### src/rtl/eth_tx_arbiter_n.sv
// GMII transmit arbiter: grants one of PORT_NUM sources at a time (fixed priority
// or round-robin), muxes its tx_en/txd, and enforces an inter-frame gap and an optional grant timeout.
module eth_tx_arbiter_n #(
    parameter int PORT_NUM       = 3,
    parameter int RR_MODE        = 1,
    parameter int IFG_CYCLES     = 12,
    parameter int TIMEOUT_CYCLES = 4096,
    localparam int ID_W          = ($clog2(PORT_NUM) > 1) ? $clog2(PORT_NUM) : 1
) (
    input  logic                  clk,
    input  logic                  rstn,
    input  logic [PORT_NUM-1:0]   port_req,
    input  logic [PORT_NUM-1:0]   port_done,
    output logic [PORT_NUM-1:0]   port_sel,
    input  logic [PORT_NUM-1:0]   port_tx_en,
    input  logic [8*PORT_NUM-1:0] port_txd,
    output logic                  gmii_tx_en,
    output logic [7:0]            gmii_txd,
    output logic [ID_W-1:0]       grant_id,
    output logic                  busy,
    output logic                  timeout_pulse
);

    localparam int CNT_MAX = (IFG_CYCLES > TIMEOUT_CYCLES) ? IFG_CYCLES : TIMEOUT_CYCLES;
    localparam int CNT_W   = (CNT_MAX > 1) ? $clog2(CNT_MAX + 1) : 1;
    localparam bit TO_EN   = (TIMEOUT_CYCLES > 0);
    localparam logic [CNT_W-1:0] TO_LAST  = CNT_W'((TIMEOUT_CYCLES > 0) ? TIMEOUT_CYCLES - 1 : 0);
    localparam logic [CNT_W-1:0] IFG_LAST = CNT_W'((IFG_CYCLES > 0) ? IFG_CYCLES - 1 : 0);

    typedef enum logic [1:0] {
        ST_IDLE  = 2'd0,
        ST_GRANT = 2'd1,
        ST_GAP   = 2'd2
    } state_t;

    state_t              r_state;
    logic [CNT_W-1:0]    r_cnt;
    logic [ID_W-1:0]     r_grant_id;
    logic [ID_W-1:0]     r_rr_ptr;
    logic [PORT_NUM-1:0] r_port_sel;
    logic                r_tx_en;
    logic [7:0]          r_txd;

    logic [7:0]          w_txd_arr [PORT_NUM];
    logic                w_done;
    logic                w_sel_en;
    logic [7:0]          w_sel_txd;
    logic                w_timeout;
    logic [ID_W-1:0]     w_start;
    logic [ID_W-1:0]     w_winner;
    logic [ID_W-1:0]     w_ptr_next;
    logic [ID_W:0]       w_cand;
    logic                w_found;
    logic [PORT_NUM-1:0] w_onehot;

    generate
        for (genvar gi = 0; gi < PORT_NUM; gi++) begin : g_txd_unpack
            assign w_txd_arr[gi] = port_txd[8*gi +: 8];
        end
    endgenerate

    assign w_done    = port_done[r_grant_id];
    assign w_sel_en  = port_tx_en[r_grant_id];
    assign w_sel_txd = w_txd_arr[r_grant_id];

    // A done in the same cycle as the last allowed grant cycle suppresses the timeout.
    assign w_timeout = TO_EN && (r_state == ST_GRANT) && (r_cnt == TO_LAST) && !w_done;

    assign w_start = (RR_MODE != 0) ? r_rr_ptr : '0;

    // Scan all ports starting at w_start, wrapping, and take the first requester.
    always_comb begin
        w_found  = 1'b0;
        w_winner = '0;
        w_cand   = '0;
        for (int k = 0; k < PORT_NUM; k++) begin
            w_cand = {1'b0, w_start} + (ID_W+1)'(k);
            if (w_cand >= (ID_W+1)'(PORT_NUM)) begin
                w_cand = w_cand - (ID_W+1)'(PORT_NUM);
            end
            if (!w_found && port_req[w_cand[ID_W-1:0]]) begin
                w_found  = 1'b1;
                w_winner = w_cand[ID_W-1:0];
            end
        end
    end

    assign w_ptr_next = (w_winner == ID_W'(PORT_NUM - 1)) ? '0 : w_winner + 1'b1;
    assign w_onehot   = {{(PORT_NUM-1){1'b0}}, 1'b1} << w_winner;

    always_ff @(posedge clk or negedge rstn) begin
        if (!rstn) begin
            r_state    <= ST_IDLE;
            r_cnt      <= '0;
            r_grant_id <= '0;
            r_rr_ptr   <= '0;
            r_port_sel <= '0;
            r_tx_en    <= 1'b0;
            r_txd      <= '0;
        end else begin
            case (r_state)
                ST_IDLE: begin
                    if (w_found) begin
                        r_state    <= ST_GRANT;
                        r_grant_id <= w_winner;
                        r_rr_ptr   <= w_ptr_next;
                        r_port_sel <= w_onehot;
                        r_cnt      <= '0;
                    end
                end
                ST_GRANT: begin
                    if (w_done || w_timeout) begin
                        r_state    <= ST_GAP;
                        r_port_sel <= '0;
                        r_cnt      <= '0;
                    end else if (TO_EN) begin
                        r_cnt <= r_cnt + 1'b1;
                    end
                end
                ST_GAP: begin
                    if (r_cnt == IFG_LAST) begin
                        r_state <= ST_IDLE;
                        r_cnt   <= '0;
                    end else begin
                        r_cnt <= r_cnt + 1'b1;
                    end
                end
                default: begin
                    r_state    <= ST_IDLE;
                    r_port_sel <= '0;
                    r_cnt      <= '0;
                end
            endcase

            // GAP keeps the mux open so trailing bytes of the granted frame drain out.
            if (r_state != ST_IDLE) begin
                r_tx_en <= w_sel_en;
                r_txd   <= w_sel_txd;
            end else begin
                r_tx_en <= 1'b0;
                r_txd   <= '0;
            end
        end
    end

    assign port_sel      = r_port_sel;
    assign gmii_tx_en    = r_tx_en;
    assign gmii_txd      = r_txd;
    assign grant_id      = r_grant_id;
    assign busy          = (r_state != ST_IDLE);
    assign timeout_pulse = w_timeout;

endmodule

### config.mk
export PLATFORM = asap7
export DESIGN_NAME = eth_tx_arbiter_n
export DESIGN_NICKNAME = d
export VERILOG_FILES = /design/src/rtl/eth_tx_arbiter_n.sv
export SDC_FILE = /design/constraint.sdc
export NUM_CORES = 1
export LEC_CHECK = 0
export ABC_AREA = 0
export BUFFER_PORTS_ARGS = -buffer_cell BUFx2_ASAP7_75t_R
export CAP_MARGIN = 0
export CORE_UTILIZATION = 54
export CORNER = BC
export CTS_CLUSTER_SIZE = 40
export DETAILED_ROUTE_END_ITERATION = 10
export PLACE_DENSITY = 0.8
export SYNTH_ARGS = -nofsm -noshare
export SYNTH_HDL_FRONTEND = slang
export SYNTH_SLANG_ARGS = --single-unit
### constraint.sdc
# times in ps, capacitances in fF
create_clock -name clk -period 240 [get_ports clk]
set_input_delay 48 -clock clk [delete_from_list [all_inputs] [get_ports clk]]
set_output_delay 48 -clock clk [all_outputs]
set_load 1 [all_outputs]
# After elaboration in Yosys (flattened, before gate mapping)
# Index checks and enable logic that the tools add are counted.
classes:
  n_eq_ne: 8
  reduce_logical: 13
  n_shift: 1
  order_cmp: 8
  add_sub_neg: 7
  bitwise: 2
  n_mux: 36
ops:
  columns: ["cell", "n"]
  rows:
  - ["$mux W13", 3]
  - ["$pmux W13 S3", 1]
  - ["$mux W8", 3]
  - ["$mux W2", 10]
  - ["$bmux W8 S2", 1]
  - ["$add A13 B1 Y13 const B", 1]
  - ["$eq A13 B12 Y1 const B", 1]
  - ["$eq A13 B4 Y1 const B", 1]
  - ["$lt A2 B3 Y1 const B", 4]
  - ["$bmux W1 S2", 5]
  - ["$mux W1", 9]
  - ["$pmux W3 S3", 1]
  - ["$ge A3 B2 Y1 const B", 2]
  - ["$mux W3", 2]
  - ["$pmux W2 S3", 1]
  - ["$reduce_and A3 Y1", 2]
  - ["$sub A2 B2 Y2 const B", 3]
  - ["$eq A2 B2 Y1 const B", 2]
  - ["$logic_and A1 B1 Y1", 4]
  - ["$ne A2 B2 Y1 const B", 2]
  - ["$add A2 B1 Y3 const B", 1]
  - ["$add A2 B2 Y3 const B", 1]
  - ["$ge A3 B3 Y1 const B", 1]
  - ["$logic_not A1 Y1", 3]
  - ["other kinds (11)", 11]
totals:
  register_bits: 31
  output_inout_bits: 16
  in_bits: 35
  elab_cells: 82

# Logic depth before layout (Yosys ltp)
# Gate-level depths: netlist (run 1).
logic_depth:
  ltp_word: 14
  mapped_depth: 8
  ltp_nobuf: 6

# Least setup slack after synthesis (run 1)
# Ideal clock, no wire load.
synth_path:
  kind: "reg-to-reg"
  from: "register r_cnt[7]"
  to: "register r_cnt[12]"
  arrival_ps: 190.4
  period_less_slack_ps: 196.1
  t_required_ps: 234.3
  path_buffers: 0
  setup_ps: 5.7
  slack_ps: 43.9
  path_stages_with_launch: 6
  cell_sequence: "DFFASRHQNx1 > AND4x1 > AND5x1 > NOR3x1 > OA211x2 > AO221x2"
synth_via:
  elab_chain_cells: 6
  elab_cells_between_ends: 9
  cone_classes: "1 x add/sub; 2 x eq/ne; 3 x mux; 3 x reduce/logical"
synth_lines:
  columns: ["element", "line", "rtl"]
  rows:
  - ["start: declaration", "37", "logic [CNT_W-1:0] r_cnt;"]
  - ["start signal: assignment", "117", "r_cnt <= r_cnt + 1'b1;"]
  - ["start signal: assignment", "125", "r_cnt <= r_cnt + 1'b1;"]
  - ["branches (longest 5 deep; another with $add A13 B1 Y13)", null, null]
  - ["$pmux W13 S3 *", "101", "case (r_state)"]
# Mark *: on every way between the ends.
# A chain may end at the register's enable or synchronous reset.

# Final worst setup path (run 1)
layout_path:
  from: "register r_cnt[9]"
  to: "output timeout_pulse"
layout_via:
  elab_chain_cells: 3
layout_lines:
  columns: ["element", "line", "rtl"]
  rows:
  - ["$eq A13 B12 Y1", "67", "assign w_timeout = TO_EN && (r_state == ST_GRANT) && (r_cnt == TO_LAST) && !w_done;"]
  - ["$logic_and A1 B1 Y1 (2 in a row)", "67", null]
  - ["end: declaration", "21", "output logic timeout_pulse"]
# Every way passes these cells.

==> results of run 1 <==
==> layer usage <==
metal,track usage [%],routed length (um)
M2,16.8,188
M3,18.7,311
M4,1.86,52
M5,4.43,51
M6,0,0
M7,0,0
==> registers in the layout, indices dropped and copies added (netlist names) <==
signal / count
gmii_txd: 8
r_cnt: 13
r_state: 2
port_sel: 3
grant_id: 2
r_rr_ptr: 1
gmii_tx_en: 1
==> synth_stat cells (all sizes together) <==
library cell | number | area share (%)
AND2 | 31 | 9.2
AND3 | 4 | 1.2
AND4 | 3 | 1.0
AND5 | 2 | 1.4
AO21 | 30 | 9.1
AO211 | 1 | 0.79
AO22 | 10 | 4.4
AO221 | 5 | 2.5
AO32 | 1 | 0.39
AOI21 | 3 | 1.2
AOI211 | 1 | 0.59
AOI22 | 7 | 3.5
AOI221 | 2 | 1.4
BUF | 12 | 4.5
DFFASRHQN | 30 | 38
INV | 33 | 4.9
NAND2 | 9 | 2.9
NOR2 | 7 | 2.1
NOR3 | 3 | 2.1
OA21 | 4 | 1.4
OA211 | 3 | 1.2
OA22 | 1 | 0.49
OAI21 | 3 | 1.2
OR2 | 1 | 0.30
OR3 | 5 | 1.5
OR4 | 5 | 1.8
OR5 | 1 | 0.44
TIEHI | 1 | 0.15
==> report_power, final <==
part           internal [mW]  leakage (nW)  switching (mW)
Clock                 0.0862         0.723          0.0703
Sequential             0.231          3.19          0.0412
Combinational          0.266          15.3           0.278
==> cells by family after synthesis <==
family | after synthesis | share of synthesized area, %
other | 1 | 0.148
buffers and inverters | 45 | 9.42
DFF | 30 | 38.5
AOI/OAI and AO/OA | 71 | 28.1
and+or+nand+nor | 71 | 23.9
==> path summary, 6_finish.rpt <==
kind | startpoint | to | cells after the start
max in group asynchronous | rstn | r_cnt[3]$_DFFE_PN0P_ | 1
max reg2reg | r_cnt[3]$_DFFE_PN0P_ | r_cnt[9]$_DFFE_PN0P_ | 7
max | r_cnt[9]$_DFFE_PN0P_ | timeout_pulse | 5
min reg2reg | port_sel[2]$_DFFE_PN0P_ | port_sel[2]$_DFFE_PN0P_ | 2
min | rstn | gmii_txd[3]$_DFF_PN0_ | 1
min in group clk | port_req[1] | grant_id[0]$_DFFE_PN0P_ | 2
==> through the flow <==
step	utilization, %	hold WS, ps	std cells
after floorplan	-	31.1	247
after global placement	66.6	46.7	349
after detailed placement	66.6	47.1	349
after CTS	69.1	23.6	362
after global routing	69.9	23.2	367
final	69.9	20.4	367
==> final cells by class <==
cell class              count  area share (%)
tie cells                  30            3.51
multi-input cells         142            41.0
clock inverters             1           0.195
flip-flops and latches     30            30.4
inverters                  33            3.90
clock buffers               7            2.22
repair buffers             70            14.6
well taps                  54            4.21
==> timing repair <==
item                                    4_1_cts  5_1_grt
endpoints found under the setup margin        1        1
endpoints found under the hold margin         0        0
setup buffers                                 5        5
pin swaps                                     1        1
resized for setup                             1        0
==> worst max-delay path, delay by kind of cell (launching register included) <==
family / cells / cell delay (ps)
buffers and inverters: 1 / 13
DFF: 1 / 48
and+or+nand+nor: 4 / 87
==> impl_metrics.env, run 1 <==
export IMPL_die_h_um=9.40
export IMPL_n_fill_cell=302
export IMPL_place_area_um2=35.6
export IMPL_drc=0
export IMPL_via_count=2349
export IMPL_layout_setup_ws_ps=4.12
export IMPL_finClkSkew_ps=4.20
export IMPL_rsz0062_at_grt="no"
export IMPL_core_um2=53.5
export IMPL_setup_violations=0
export IMPL_syn_inst=218
export IMPL_cellPowerDensity_nw_per_um2=26000
export IMPL_numPortBuffers=50
export IMPL_dieArea_um2=88.3
export IMPL_cts_reportedPaths_clkPinSlew_ps=25
export IMPL_yosysWarnings=1
export IMPL_finalSetupTns_ps=0
export IMPL_final_antenna_net_count=0
export IMPL_min_period_ps=236
export IMPL_syn_avg_cell_area_um2=0.136
export IMPL_crit_required_ps=192
export IMPL_leakage_nw=19.3
export IMPL_finalPower_uw=972
export IMPL_clockBufferDepth=2
export IMPL_cts_buffers=5
export IMPL_stdcell_area_um2=37.4
export IMPL_fp_dieW_um=9.40
export IMPL_slowest_stage="DFFASRHQNx1"
export IMPL_initial_core_util_pct=55.2
export IMPL_insertion_delay_ps=38
export IMPL_tritoncts="built"
export IMPL_slew_headroom_pct=69.2
export IMPL_critical_path_arrival_ps=188
export IMPL_max_stage_delay_ps=48
export IMPL_maxCapViolations=0
export IMPL_yosys_register_bits=30
export IMPL_nets=347
export IMPL_crit_fanout=3
export IMPL_clk_root_buffer_cell="BUFx2"
export IMPL_grt_overflow=0
export IMPL_row_count=27
export IMPL_path_common_cell="AND2x2"
export IMPL_grt_max_degree=31
export IMPL_antenna_cells=0
export IMPL_startpoint_type="flip-flop"
export IMPL_cts_htree_levels=2
export IMPL_max_freq_mhz=4240
export IMPL_finalMaxSlewViolations=0
export IMPL_drive_above_1_share_pct=42.2
export IMPL_regToRegSetupSlack_ps=13
export IMPL_final_cell_mix="BUFx2 (55), INVx1 (32), AND2x2 (31), DFFASRHQNx1 (30), TIEHIx1 (30)"
export IMPL_min_period_over_period_pct=98.3
export IMPL_multiInputGateArea_um2=15.4
export IMPL_tightest_slew_ps=98.7
export IMPL_drt_pass1_iter_count=3
export IMPL_post_place_ws_ps=21.7
export IMPL_layout_commonest_cell="BUFx2"
export IMPL_synth_area_um2=29.6
export IMPL_ys_types=39
export IMPL_vias_per_cell=6.40
export IMPL_outcome="finished, final reports clean"
export IMPL_holdBufCountCts=0
export IMPL_gp_congestion=0.538
export IMPL_yosysSeqAreaShare_pct=38.5
export IMPL_seq_area_um2=11.4
export IMPL_grt_first_pass_wirelength_um=969
export IMPL_drt_initial_drc_count=67
export IMPL_hold_path_class="input port to async pin"
export IMPL_area_growth_syn_to_layout_pct=26.6
export IMPL_hpwl_um=457
export IMPL_cts_sinks=30
export IMPL_path_cells="OR4x2 > NOR3x1 > AND2x2 > AND2x2 > BUFx2"
export IMPL_io_pins=51
export IMPL_crit_path_end_kind="output pin"
export IMPL_avgRoutedWirePerCell_um=1.64
export IMPL_grt_pass1_vias=2245
export IMPL_drt_wl_total_um=602
export IMPL_grt_usage_pct=8.59
export IMPL_path_class="flip-flop to output pin"
export IMPL_hold_viol=0
export IMPL_vdd_drop_max_mv=5.84
Note: power is estimated with default switching activity, not from simulation.
==> run 2, diff against run 1 <==
--- a/config.mk
+++ b/config.mk
@@ -13,6 +13,9 @@
 export CTS_CLUSTER_SIZE = 40
 export DETAILED_ROUTE_END_ITERATION = 10
 export PLACE_DENSITY = 0.8
+export REMOVE_ABC_BUFFERS = 1
+export SETUP_SLACK_MARGIN = 20.0
 export SYNTH_ARGS = -nofsm -noshare
 export SYNTH_HDL_FRONTEND = slang
 export SYNTH_SLANG_ARGS = --single-unit
+export TNS_END_PERCENT = 100
==> impl_metrics.env, run 2 (synthesis results as in run 1) <==
export IMPL_via_count=2406
export IMPL_row_count=27
export IMPL_clk_root_buffer_cell="BUFx2"
export IMPL_area_growth_syn_to_layout_pct=29.3
export IMPL_rsz0062_at_grt="yes"
export IMPL_internal_power_uw=603
export IMPL_max_freq_mhz=4430
export IMPL_layout_commonest_cell="BUFx2"
export IMPL_outcome="finished, final reports clean"
export IMPL_hold_viol=0
export IMPL_slew_headroom_pct=68.6
export IMPL_grt_max_degree=31
export IMPL_grt_usage_pct=8.74
export IMPL_setup_violations=0
export IMPL_place_area_um2=35.4
export IMPL_hold_ws_ps=18.9
export IMPL_grt_first_pass_wirelength_um=969
export IMPL_finalCoreUtilization_pct=71.4
export IMPL_initial_core_util_pct=55.2
export IMPL_critical_path_arrival_ps=178
export IMPL_drc=0
export IMPL_insertion_delay_ps=38
export IMPL_cts_sinks=30
export IMPL_dieArea_um2=88.3
export IMPL_swShare_pct=39.4
export IMPL_finalPower_uw=996
export IMPL_cts_buffers=5
export IMPL_min_period_over_period_pct=94.0
export IMPL_finalMaxSlewViolations=0
export IMPL_power_clock_fraction_pct=14.5
export IMPL_min_period_ps=226
export IMPL_post_place_ws_ps=25.6
export IMPL_grt_overflow=0
export IMPL_gp_congestion=0.523
export IMPL_numPortBuffers=50
export IMPL_crit_required_ps=192
export IMPL_fp_dieW_um=9.40
export IMPL_layout_setup_ws_ps=14.5
export IMPL_grt_pass1_vias=2199
export IMPL_cts_reportedPaths_clkPinSlew_ps=22
export IMPL_drt_initial_drc_count=40
export IMPL_path_class="flip-flop to output pin"
export IMPL_cellPowerDensity_nw_per_um2=26100
export IMPL_drive_above_1_share_pct=44.4
export IMPL_drt_wl_total_um=622
export IMPL_p_comb_share_pct=58.6
export IMPL_hpwl_um=448
export IMPL_finClkSkew_ps=3.15
export IMPL_cts_htree_levels=2
export IMPL_crit_path_end_kind="output pin"
export IMPL_io_pins=51
export IMPL_top_register="r_cnt"
export IMPL_vdd_drop_max_mv=6.43
export IMPL_core_um2=53.5
export IMPL_final_antenna_net_count=0
export IMPL_maxCapViolations=0
export IMPL_drt_pass1_iter_count=4
export IMPL_holdBufCountCts=0
export IMPL_clockBufferDepth=2
export IMPL_switchingPower_uw=392
export IMPL_crit_fanout=3
export IMPL_die_h_um=9.40
export IMPL_pwr_share_seq_pct=26.8
export IMPL_largest_register_ff_count=13
export IMPL_hold_path_class="input port to async pin"
export IMPL_startpoint_type="flip-flop"
export IMPL_antenna_cells=0
export IMPL_tritoncts="built"
export IMPL_nets=356
export IMPL_avgRoutedWirePerCell_um=1.65
export IMPL_stdcell_area_um2=38.2
export IMPL_tightest_slew_ps=101
export IMPL_vias_per_cell=6.40
export IMPL_leakage_nw=20.1
## run 2: cell types whose count changed in the layout (fill, tap and decap cells not counted), sizes merged
| cell | delta |
|---|---|
| INV | -1 |
| BUF | +10 |
## run 2: timing repair
item / CTS / global route
pin swaps: 2 / 6
endpoints found under the setup margin: 2 / 5
setup buffers: 15 / 6
gates resized for setup: 3 / 2
## run 2: worst paths after layout
path	startpoint	end	slack, ps	cells after the start
max	r_cnt[10]$_DFFE_PN0P_	timeout_pulse	14	5
min	rstn	gmii_txd[0]$_DFF_PN0_	19	1
min in group clk	port_req[1]	grant_id[0]$_DFFE_PN0P_	28	2
max in group asynchronous	rstn	r_cnt[8]$_DFFE_PN0P_	193	1
min reg2reg	port_sel[2]$_DFFE_PN0P_	port_sel[2]$_DFFE_PN0P_	47	2
max reg2reg	r_cnt[5]$_DFFE_PN0P_	r_cnt[4]$_DFFE_PN0P_	23	6
## run 2: final cells by class
cell class	instances	area, um^2
fill	278	15.3
timing repair buffer	79	6.20
multi-input combinational	142	15.4
inverter	33	1.49
sequential	30	11.4
clock buffer	8	0.846
tap	54	1.57
tie	30	1.31
## run 2: stage by stage
stage,setup TNS (ps),std cells
after floorplan,-325,235
after global placement,0,347
after detailed placement,0,347
after CTS,0,370
after global routing,0,376
final,0,376
## run 2: routing by layer
layer | global-route usage, % | routed length (um) | up-vias
M6 | 0 | 0 | 0
M5 | 5.06 | 49 | 0
M4 | 3.21 | 66 | 41
M3 | 16.5 | 303 | 168
M2 | 18.4 | 202 | 1268
M1 | - | - | 929
M7 | 0 | 0 | -
## run 2: power by group through the flow
| stage | sequential (mW) | combinational (mW) | clock [mW] |
|---|---|---|---|
| global route | 0.270 | 0.610 | 0.153 |
| detailed placement | 0.290 | 0.518 | 0 |
| global placement | 0.288 | 0.514 | 0 |
| floorplan | 0.298 | 0.376 | 0 |
| finish | 0.267 | 0.584 | 0.145 |
| CTS | 0.267 | 0.561 | 0.145 |
## run 2: worst max-delay path, stage by stage, from the launching register on
cell and delay [ps]:
DFFASRHQNx1 46, OR4x2 36, NOR3x1 14, AND2x2 18
AND2x2 15, BUFx3 12
